==> config.mk <==
export PLATFORM = ihp-sg13g2
export DESIGN_NAME = pep_ks_boram_buffer
export DESIGN_NICKNAME = d
export VERILOG_FILES = /design/src/rtl/pep_ks_boram_buffer.sv
export SDC_FILE = /design/constraint.sdc
export NUM_CORES = 1
export LEC_CHECK = 0
export ABC_AREA = 1
export BUFFER_PORTS_ARGS = -buffer_cell sg13g2_buf_2
export CAP_MARGIN = 5
export CORE_AREA = 20 20 476 366
export CTS_CLUSTER_DIAMETER = 100
export DETAILED_ROUTE_END_ITERATION = 6
export DIE_AREA = 0 0 496 386
export GPL_TIMING_DRIVEN = 0
export PLACE_DENSITY = 0.63
export RECOVER_POWER = 100
export SLEW_MARGIN = 20
export SYNTH_ARGS = -nofsm -noshare
export SYNTH_HDL_FRONTEND = slang
export SYNTH_SLANG_ARGS = --single-unit
export TNS_END_PERCENT = 5
==> constraint.sdc <==
create_clock -name clk -period 5.27 [get_ports clk]
set_input_delay 1.054 -clock clk [delete_from_list [all_inputs] [get_ports clk]]
set_output_delay 1.054 -clock clk [all_outputs]
set_load 0.03 [all_outputs]
==> src/rtl/pep_ks_boram_buffer.sv <==
// Body RAM between key-switch and bootstrap body consumer: two parity banks with
// per-entry valid bitmap, consume-on-accept reads and per-bank occupancy counters.
module pep_ks_boram_buffer #(
  parameter int DATA_W      = 21,
  parameter int PBS_NB      = 16,
  parameter int PID_W       = $clog2(PBS_NB),
  parameter int RAM_LATENCY = 2
) (
  input  logic                   clk,
  input  logic                   a_rst,
  input  logic                   ks_boram_wr_en,
  input  logic [DATA_W-1:0]      ks_boram_data,
  input  logic [PID_W-1:0]       ks_boram_pid,
  input  logic                   ks_boram_parity,
  input  logic                   rd_req_vld,
  output logic                   rd_req_rdy,
  input  logic [PID_W-1:0]       rd_req_pid,
  input  logic                   rd_req_parity,
  output logic                   rd_data_avail,
  output logic [DATA_W-1:0]      rd_data,
  output logic [PID_W-1:0]       rd_pid,
  input  logic                   reset_cache,
  output logic [1:0][PID_W:0]    bank_cnt,
  output logic                   err_overwrite,
  output logic                   err_pid
);

  localparam int ADDR_W = PID_W + 1;
  localparam int DEPTH  = 2 ** ADDR_W;
  localparam logic [PID_W:0] PBS_NB_C = (PID_W + 1)'(PBS_NB);
  localparam logic [PID_W:0] CNT_ONE  = (PID_W + 1)'(1);

  logic [DEPTH-1:0]                   valid_r;
  logic [DATA_W-1:0]                  mem_r [DEPTH];
  logic [RAM_LATENCY-1:0]             pipe_vld_r;
  logic [RAM_LATENCY-1:0][DATA_W-1:0] pipe_data_r;
  logic [RAM_LATENCY-1:0][PID_W-1:0]  pipe_pid_r;
  logic                               err_overwrite_r;
  logic                               err_pid_r;

  logic              wr_pid_ok_s;
  logic              rd_pid_ok_s;
  logic              wr_ok_s;
  logic              acc_s;
  logic              same_s;
  logic              overwrite_s;
  logic              err_pid_s;
  logic [ADDR_W-1:0] wr_addr_s;
  logic [ADDR_W-1:0] rd_addr_s;
  logic [1:0]        inc_s;
  logic [1:0]        dec_s;

  // Request decode: range checks, readiness, accept and per-bank count events
  always_comb begin
    wr_addr_s   = {ks_boram_parity, ks_boram_pid};
    rd_addr_s   = {rd_req_parity, rd_req_pid};
    wr_pid_ok_s = ({1'b0, ks_boram_pid} < PBS_NB_C);
    rd_pid_ok_s = ({1'b0, rd_req_pid} < PBS_NB_C);
    wr_ok_s     = ks_boram_wr_en & wr_pid_ok_s & ~reset_cache;
    rd_req_rdy  = valid_r[rd_addr_s] & ~reset_cache & rd_pid_ok_s;
    acc_s       = rd_req_vld & rd_req_rdy;
    // A write landing on the entry being consumed refills it rather than overwriting
    same_s      = acc_s & (rd_addr_s == wr_addr_s);
    overwrite_s = wr_ok_s & valid_r[wr_addr_s] & ~same_s;
    err_pid_s   = (ks_boram_wr_en & ~wr_pid_ok_s) | (rd_req_vld & ~rd_pid_ok_s);
    inc_s       = 2'b00;
    dec_s       = 2'b00;
    if (wr_ok_s) begin
      inc_s[ks_boram_parity] = ~valid_r[wr_addr_s] | same_s;
    end else begin
      inc_s = 2'b00;
    end
    if (acc_s) begin
      dec_s[rd_req_parity] = 1'b1;
    end else begin
      dec_s = 2'b00;
    end
  end

  // Body storage, no reset; read-before-write comes from the registered read port
  always_ff @(posedge clk) begin
    if (wr_ok_s) begin
      mem_r[wr_addr_s] <= ks_boram_data;
    end
  end

  // Valid bitmap: clear on accept first so a same-entry write leaves it set
  always_ff @(posedge clk or posedge a_rst) begin
    if (a_rst) begin
      valid_r <= '0;
    end else if (reset_cache) begin
      valid_r <= '0;
    end else begin
      if (acc_s) begin
        valid_r[rd_addr_s] <= 1'b0;
      end
      if (wr_ok_s) begin
        valid_r[wr_addr_s] <= 1'b1;
      end
    end
  end

  // Per-bank occupancy, saturating at PBS_NB and never below zero
  always_ff @(posedge clk or posedge a_rst) begin
    if (a_rst) begin
      bank_cnt <= '0;
    end else if (reset_cache) begin
      bank_cnt <= '0;
    end else begin
      for (int b = 0; b < 2; b++) begin
        case ({inc_s[b], dec_s[b]})
          2'b10: begin
            if (bank_cnt[b] < PBS_NB_C) begin
              bank_cnt[b] <= bank_cnt[b] + CNT_ONE;
            end
          end
          2'b01: begin
            if (bank_cnt[b] != '0) begin
              bank_cnt[b] <= bank_cnt[b] - CNT_ONE;
            end
          end
          default: bank_cnt[b] <= bank_cnt[b];
        endcase
      end
    end
  end

  // Read pipeline; data stages only load on a valid beat so outputs hold between pulses
  always_ff @(posedge clk or posedge a_rst) begin
    if (a_rst) begin
      pipe_vld_r  <= '0;
      pipe_data_r <= '0;
      pipe_pid_r  <= '0;
    end else begin
      pipe_vld_r[0] <= acc_s;
      if (acc_s) begin
        pipe_data_r[0] <= mem_r[rd_addr_s];
        pipe_pid_r[0]  <= rd_req_pid;
      end
      for (int k = 1; k < RAM_LATENCY; k++) begin
        pipe_vld_r[k] <= pipe_vld_r[k-1];
        if (pipe_vld_r[k-1]) begin
          pipe_data_r[k] <= pipe_data_r[k-1];
          pipe_pid_r[k]  <= pipe_pid_r[k-1];
        end
      end
    end
  end

  // One-cycle error pulses
  always_ff @(posedge clk or posedge a_rst) begin
    if (a_rst) begin
      err_overwrite_r <= 1'b0;
      err_pid_r       <= 1'b0;
    end else begin
      err_overwrite_r <= overwrite_s;
      err_pid_r       <= err_pid_s;
    end
  end

  assign rd_data_avail = pipe_vld_r[RAM_LATENCY-1];
  assign rd_data       = pipe_data_r[RAM_LATENCY-1];
  assign rd_pid        = pipe_pid_r[RAM_LATENCY-1];
  assign err_overwrite = err_overwrite_r;
  assign err_pid       = err_pid_r;

endmodule

==> impl_metrics.csv, run 1 <==
group,metric,value,unit
cts,clkTransAtPathRegs,0.02,ns
floorplan,row_count,90,
cts,numCtsBuffers,113,
routing,viasPerCell,6.512,
grt,grt_pass1_wl,271.6,mm
pwr,ir_drop,0.01406,V
sta,maxSlewViolCount,0,
worst_setup_path,cp_max_fo,8,
routing,post_drt_wl_per_cell,42.16,µm
job,maxCapViolCount,0,
hold_path,whs_endpoint,"pipe_vld_r[1]",
cts,cts_setup_buffers,0,
sta,rsz0062_at_grt,"no",
worst_setup_path,cp.arrival,4.03,ns
grt,grt_max_degree,17,
cts,clock_sinks,767,
routing,drc,0,
sta,drv_fanout,1,
grt,grt_pass1_vias,30482,
floorplan,dieArea,191500,µm²
routing,detail_route.iter0.violations,2506,
floorplan,die_w,496,µm
worst_setup_path,crit_path_end_kind,"flop",
grt,antenna_found_initial,0,
synth,synth_seq_cells,767,
routing,ant_nets,0,
sta,max_freq,0.2636,GHz
worst_setup_path,startpoint_type,"primary input",
sta,worst_slew_pin_slew,0.7282,ns
synth,yosys.cell_types.count,35,
cts,clockBufferDepth,3,
worst_setup_path,critical_path_class,"in2reg",
cts,root_buffer,"buf_16",
placement,io_buffers,62,
final_layout,regArea,37570,µm²
final_layout,fin_nets,4762,
worst_setup_path,reg2reg_from,"valid_r[23]",
final_layout,drive_gt1_share,4.317,%
synth,synth.top_cell.area_share,60.58,%
placement,place.gp.congestion,0.4904,
sta,final.setup_skew,0.01260,ns
pwr,pwr_density_cell,199.5,nW/µm²
grt,grt.total_usage,13.15,%
cts,cts_tree,"built",
final_layout,fill_cells,8924,
synth,syn_area,62040,µm²
routing,num_vias,30767,
worst_setup_path,r2r_setup_slack,2.93,ns
hold_path,holdPathStages,0,
sta,hold_violations,0,
pwr,p_leak,5403,nW
placement,dp_cells,4610,
sta,tns,0,ns
cts,cts_resized,0,
floorplan,pin_count,75,
synth,synthCells,3555,
floorplan,coreArea,155000,µm²
synth,yosys_warnings,1,
cts,clkLatencyLatePin,0.36,ns
final_layout,finalNonFillerCells,4725,
worst_setup_path,reg2reg_to,"pipe_data_r[2]",
final_layout,diodes,0,
status,violations,"fanout limit",
hold_path,hp-class,"reg2reg",
synth,synth.largest_area_cell,"dfrbpq_1",
routing,wirelength,199.2,mm
sta,fin_crit_sh,71.99,%
synth,synth.avg_cell_area,17.45,µm²
placement,dp_hpwl,157.6,mm
synth,synth_seq_area_share,60.58,%
cts,htreeDepth,4,
grt,globalRoute.totalOverflow,0,
worst_setup_path,cp_data_required_time,5.51,ns
final_layout,multi_input_area,20770,µm²
floorplan,num_tap_cells,0,
worst_setup_path,worstRegToRegCells,14,
synth,synth_area_leaders,"dfrbpq_1 (61%), o21ai_1 (11%), nand2_1 (9.2%), a22oi_1 (6.3%), buf_1 (4.2%)",
floorplan,start_util,40.03,%
final_layout,synthToLayoutAreaGrowth,20.45,%
floorplan,die_h,386,µm
status,status,"finished, violations left",
hold_path,hold_start,"pipe_vld_r[0]",
sta,setup_viol,0,
routing,drtPass1Iterations,5,
cts,holdBufCountCts,0,
sta,period_needed,3.794,ns
sta,max_slew_margin,70.96,%
-- synthesized netlist by cell type --
master / instances
a21oi_2: 3
nor2b_1: 31
nor4_1: 41
buf_2: 9
xnor2_1: 5
nor2_1: 32
or2_1: 1
nand2b_1: 2
buf_4: 8
mux2_1: 23
nand2_2: 19
nand2_1: 788
buf_8: 10
nor3_2: 10
a21o_1: 25
buf_16: 2
inv_2: 3
xor2_1: 2
nand3_1: 11
a22oi_1: 360
nand3b_1: 2
inv_4: 6
nor2b_2: 4
tielo: 1
nor3_1: 10
nand2b_2: 1
tiehi: 1
o21ai_1: 724
a21oi_1: 216
nand4_1: 5
dfrbpq_1: 767
inv_8: 4
inv_1: 61
nor2_2: 7
buf_1: 361
-- sequential cells by signal, summed over array words and instances (netlist names) --
| register | cells |
|---|---|
| err_overwrite | 1 |
| bank_cnt | 10 |
| pipe_data_r | 21 |
| pipe_vld_r | 2 |
| pipe_pid_r | 4 |
| mem_r | 672 |
| rd_data | 21 |
| valid_r | 32 |
| rd_pid | 4 |
-- report_power, final --
| group | switching (W) | internal (W) |
|---|---|---|
| logic | 0.000681 | 0.000305 |
| registers | 0.000251 | 0.00879 |
| clock network | 0.00176 | 0.00311 |
| total | 0.00270 | 0.0122 |
-- placed cells by master (no fill, tap or decap), types with 2 or more instances in the layout --
master,instances
inv_4,5
o21ai_1,724
nand3b_1,2
nor2b_2,4
buf_1,727
inv_1,64
mux2_1,23
inv_2,3
buf_2,33
tiehi,672
nand2b_1,2
buf_16,114
buf_8,8
nand2_2,14
a21o_1,25
dfrbpq_1,767
nand2_1,793
buf_4,6
nor3_1,10
xor2_1,2
a22oi_1,360
nand4_1,5
nor4_1,41
nor3_2,10
inv_8,3
xnor2_1,5
nor2_1,37
nor2b_1,31
nand3_1,11
a21oi_1,218
nor2_2,2
-- cell families after synthesis --
family | after synthesis | synth area share, %
mux | 23 | 0.6728
flops | 767 | 60.58
compound gates | 1328 | 20.63
other cells | 2 | 0.02340
buf+inv | 464 | 5.862
xor+xnor | 7 | 0.1638
simple gates | 964 | 12.07
-- layer usage --
layer / vias to the layer above / global-route usage [%] / wire length [µm] / part of all wire [%]
Metal1: 14637 / - / - / -
Metal2: 14377 / 25.92 / 79790 / 40
Metal4: 136 / 1.219 / 14200 / 7.1
Metal3: 1617 / 25.20 / 103200 / 52
Metal5: - / 0.2566 / 2029 / 1.0
-- worst max path at each step --
stage                              from              to  slack (ns)  cells past startpoint
after floorplan                   a_rst     bank_cnt[0]        2.37                      1
after global placement            a_rst     valid_r[30]        1.56                      2
after detailed placement  rd_req_pid[0]  pipe_data_r[2]        1.42                     14
after CTS                 rd_req_pid[0]  pipe_data_r[2]        1.85                     14
after global routing      rd_req_pid[1]  pipe_data_r[3]        1.37                     14
final                     rd_req_pid[1]  pipe_data_r[8]        1.48                     14
-- final cells by class --
type                            instances  area share [%]
Multi-Input combinational cell       2322           27.79
Buffer                                390           4.094
Timing Repair Buffer                  385           3.797
Sequential cell                       767           50.28
Clock inverter                          1        0.007284
Tie cell                              673           6.536
Clock buffer                          113           6.859
Inverter                               74          0.6337
-- per-stage QoR --
| step | cell area, µm² | total power, W | setup slack [ns] | hold slack [ns] | utilization (%) |
|---|---|---|---|---|---|
| global route | 74730 | 0.01520 | 1.372 | 0.2087 | 48.22 |
| detailed placement | 69810 | 0.01004 | 1.417 | 0.1950 | 45.05 |
| floorplan | 66910 | 0.009606 | 2.370 | 0.1911 | - |
| global placement | 67470 | 0.009947 | 1.563 | 0.1922 | 43.54 |
| CTS | 74940 | 0.01483 | 1.849 | 0.2017 | 48.36 |
| finish | 74730 | 0.01491 | 1.476 | 0.2028 | 48.22 |
-- worst max-delay path, stage by stage --
cell and delay [ns]:
buf_1 0.17, inv_1 0.15, nand2_1 0.06, buf_1 0.09, inv_1 0.12, buf_1 0.16, buf_1 0.26, buf_1 0.29
buf_1 0.39, a22oi_1 0.16, a21oi_1 0.09, nor4_1 0.48, a21oi_1 0.37, a21o_1 0.17
Power figures use the tool's default switching activity.
==> run 2, diff against run 1 <==
--- a/config.mk
+++ b/config.mk
@@ -5,13 +5,13 @@
 export SDC_FILE = /design/constraint.sdc
 export NUM_CORES = 1
 export LEC_CHECK = 0
-export ABC_AREA = 1
+export ABC_AREA = 0
 export BUFFER_PORTS_ARGS = -buffer_cell sg13g2_buf_2
 export CAP_MARGIN = 5
-export CORE_AREA = 20 20 476 366
+export CORE_AREA = 20 20 486 373
 export CTS_CLUSTER_DIAMETER = 100
 export DETAILED_ROUTE_END_ITERATION = 6
-export DIE_AREA = 0 0 496 386
+export DIE_AREA = 0 0 506 393
 export GPL_TIMING_DRIVEN = 0
 export PLACE_DENSITY = 0.63
 export RECOVER_POWER = 100
==> constraint.sdc (replaced) <==
create_clock -name clk -period 3.6 [get_ports clk]
set_input_delay 0.72 -clock clk [delete_from_list [all_inputs] [get_ports clk]]
set_output_delay 0.72 -clock clk [all_outputs]
set_load 0.03 [all_outputs]
==> run 2 against run 1 <==
  * The run still ends with fanout limit unresolved
  * Critical path depth down 4
  * Die area grew 3.9%
  * Final cell count is 26% lower
  * Area after synthesis increased by 4.3%
  * Wire length down 18%
  * Critical endpoint is now pipe_data_r[4]
  * Sequential power grew 46%
  * Clock skew is 0.0017 ns lower
  * Power increased by 53%
  * Sequential share of layout area fell by 1.6 points
  * Global-route usage fell by 2.7 points
  * Register-to-register slack got worse by 1.6 ns
==> impl_metrics.csv, run 2 <==
group,metric,value,unit
floorplan,num_tap_cells,0,
final_layout,fill_cells,8754,
final_layout,finalNonFillerCells,3518,
floorplan,pin_count,75,
floorplan,dieArea,198900,µm²
cts,cts_tree,"built",
sta,drv_fanout,1,
status,status,"finished, violations left",
routing,viasPerCell,6.298,
routing,post_drt_wl_per_cell,46.19,µm
final_layout,drive_gt1_share,4.747,%
floorplan,start_util,39.95,%
synth,yosys.area_share.simple,3.066,%
synth,synthXorXnorAreaFrac,0.1795,%
final_layout,fin_nets,3538,
status,violations,"fanout limit",
sta,fin_crit_sh,95.12,%
routing,ant_nets,0,
worst_setup_path,crit_path_end_kind,"flop",
placement,dp_cells,3386,
sta,worst_slew_pin_slew,0.8596,ns
cts,cts_setup_buffers,0,
final_layout,regMostFlops,"mem_r",
synth,synth_seq_area_share,58.09,%
cts,clkLatencyLatePin,0.36,ns
sta,maxSlewViolCount,0,
cts,clockBufferDepth,3,
routing,drtPass1Iterations,6,
worst_setup_path,startpoint_type,"primary input",
routing,wirelength,162.5,mm
grt,grt.total_usage,10.42,%
synth,ys.flop_type,"dfrbpq_1",
synth,synthCells,2456,
final_layout,synthToLayoutAreaGrowth,19.33,%
sta,final.setup_skew,0.01095,ns
grt,grt_max_degree,17,
final_layout,reg_top3,"mem_r (672), valid_r (32)",
synth,synth.largest_area_cell,"dfrbpq_1",
worst_setup_path,cp_data_required_time,3.83,ns
routing,drc,0,
final_layout,diodes,0,
sta,period_needed,3.424,ns
grt,antenna_found_initial,0,
synth,synth_seq_cells,767,
placement,place.gp.congestion,0.4777,
routing,num_vias,22157,
synth,yosys.cell_types.count,37,
synth,synth_area_leaders,"dfrbpq_1 (58%), mux2_1 (21%), mux4_1 (10%), buf_1 (3.0%), a22oi_1 (1.5%)",
worst_setup_path,cp.arrival,3.66,ns
floorplan,row_count,92,
sta,fin_ws,0.1758,ns
pwr,pwr_density_cell,296.1,nW/µm²
final_layout,multi_input_area,24010,µm²
sta,setup_viol,0,
grt,globalRoute.totalOverflow,0,
pwr,p_leak,5822,nW
synth,synth_commonest_cells,"dfrbpq_1 (767), mux2_1 (754), buf_1 (263)",
synth,synth.top_cell.area_share,58.09,%
worst_setup_path,cp_max_fo,8,
cts,clkTransAtPathRegs,0.02,ns
final_layout,largest_reg_flops,672,
worst_setup_path,critical_path_class,"in2reg",
final_layout,layout_commonest_cell,"dfrbpq_1",
synth,synth_most_common_cell,"dfrbpq_1",
placement,dp_worst_setup_slack,-0.4345,ns
sta,tns,0,ns
synth,synth_compound_area_share,2.663,%
sta,hold_ws,0.2001,ns
final_layout,final_cell_mix,"dfrbpq_1 (767), mux2_1 (754), tiehi (672), buf_1 (559), mux4_1 (171)",
placement,dp_hpwl,128.0,mm
pwr,ir_drop,0.01212,V
sta,hold_violations,0,
synth,synthMuxAreaShare,31.22,%
final_layout,regArea,37570,µm²
cts,htreeDepth,4,
cts,root_buffer,"buf_16",
floorplan,die_w,506,µm
placement,io_buffers,42,
synth,syn_area,64680,µm²
sta,max_slew_margin,65.72,%
final_layout,fin_util,47.67,%
sta,rsz0062_at_grt,"no",
synth,synth.avg_cell_area,26.34,µm²
grt,grt_pass1_wl,222.1,mm
floorplan,die_h,393,µm
cts,clock_sinks,767,
floorplan,coreArea,161900,µm²
grt,grt_pass1_vias,23915,
hold_path,hp-class,"reg2reg",
synth,yosys_warnings,1,
sta,max_freq,0.2920,GHz
routing,detail_route.iter0.violations,1141,
job,maxCapViolCount,0,
synth,synth_comb_area_leader,"multiplexers",
cts,numCtsBuffers,114,
run 2: kinds of logic after synthesis:
| family | count (synthesis) |
|---|---|
| mux | 925 |
| flops | 767 |
| buf+inv | 362 |
| simple gates | 222 |
| compound gates | 170 |
| xor+xnor | 8 |
| other cells | 2 |
run 2: report_power, final:
group	internal, W	switching [W]
Combinational	0.000924	0.000784
Sequential	0.0129	0.000348
Clock	0.00522	0.00269
run 2: layer usage:
metal   up-vias  routed length [µm]  global-route usage [%]
Metal1    11164                   -                       -
Metal5        -                 675                  0.1096
Metal2    10599               69460                   20.33
Metal4       20                3094                  0.1837
Metal3      374               89270                   20.88
run 2: area by class of cell:
type                       count  share of cell area (%)
multi-input combinational   1325                   31.11
timing repair buffer         259                   2.447
clock buffer                 130                   7.612
buffer                       334                   3.599
sequential                   767                   48.68
inverter                      28                  0.1975
clock inverter                 2                 0.02351
tie                          673                   6.328
run 2: per-stage QoR:
step           power (W)  area [µm²]
2_1_floorplan    0.01441       69550
3_5_place_dp     0.01500       71510
6_report         0.02285       77180
5_1_grt          0.02333       77180
4_1_cts          0.02282       77400
3_3_place_gp     0.01492       69930
run 2: what timing repair did:
item	CTS	global route
hold buffers	0	0
endpoints found under the setup margin	0	4
resized for setup	0	2
run 2: final timing paths:
path	start	to	slack, ns	cells past startpoint
max	rd_req_pid[0]	pipe_data_r[4]	0.18	10
min	pipe_vld_r[0]	pipe_vld_r[1]	0.20	0
max reg2reg	valid_r[7]	pipe_data_r[11]	1.31	11
min reg2reg	pipe_vld_r[0]	pipe_vld_r[1]	0.20	0
max in group asynchronous	a_rst	pipe_data_r[18]	2.08	5
min in group asynchronous	a_rst	valid_r[14]	0.91	3
run 2: worst max-delay path, cell delays in order:
cell and delay [ns]:
buf_1 0.17, buf_1 0.19, buf_2 0.19, buf_1 0.46, buf_1 0.39, buf_2 0.38, mux4_1 0.31, a22oi_1 0.25
nand4_1 0.38, mux2_1 0.19
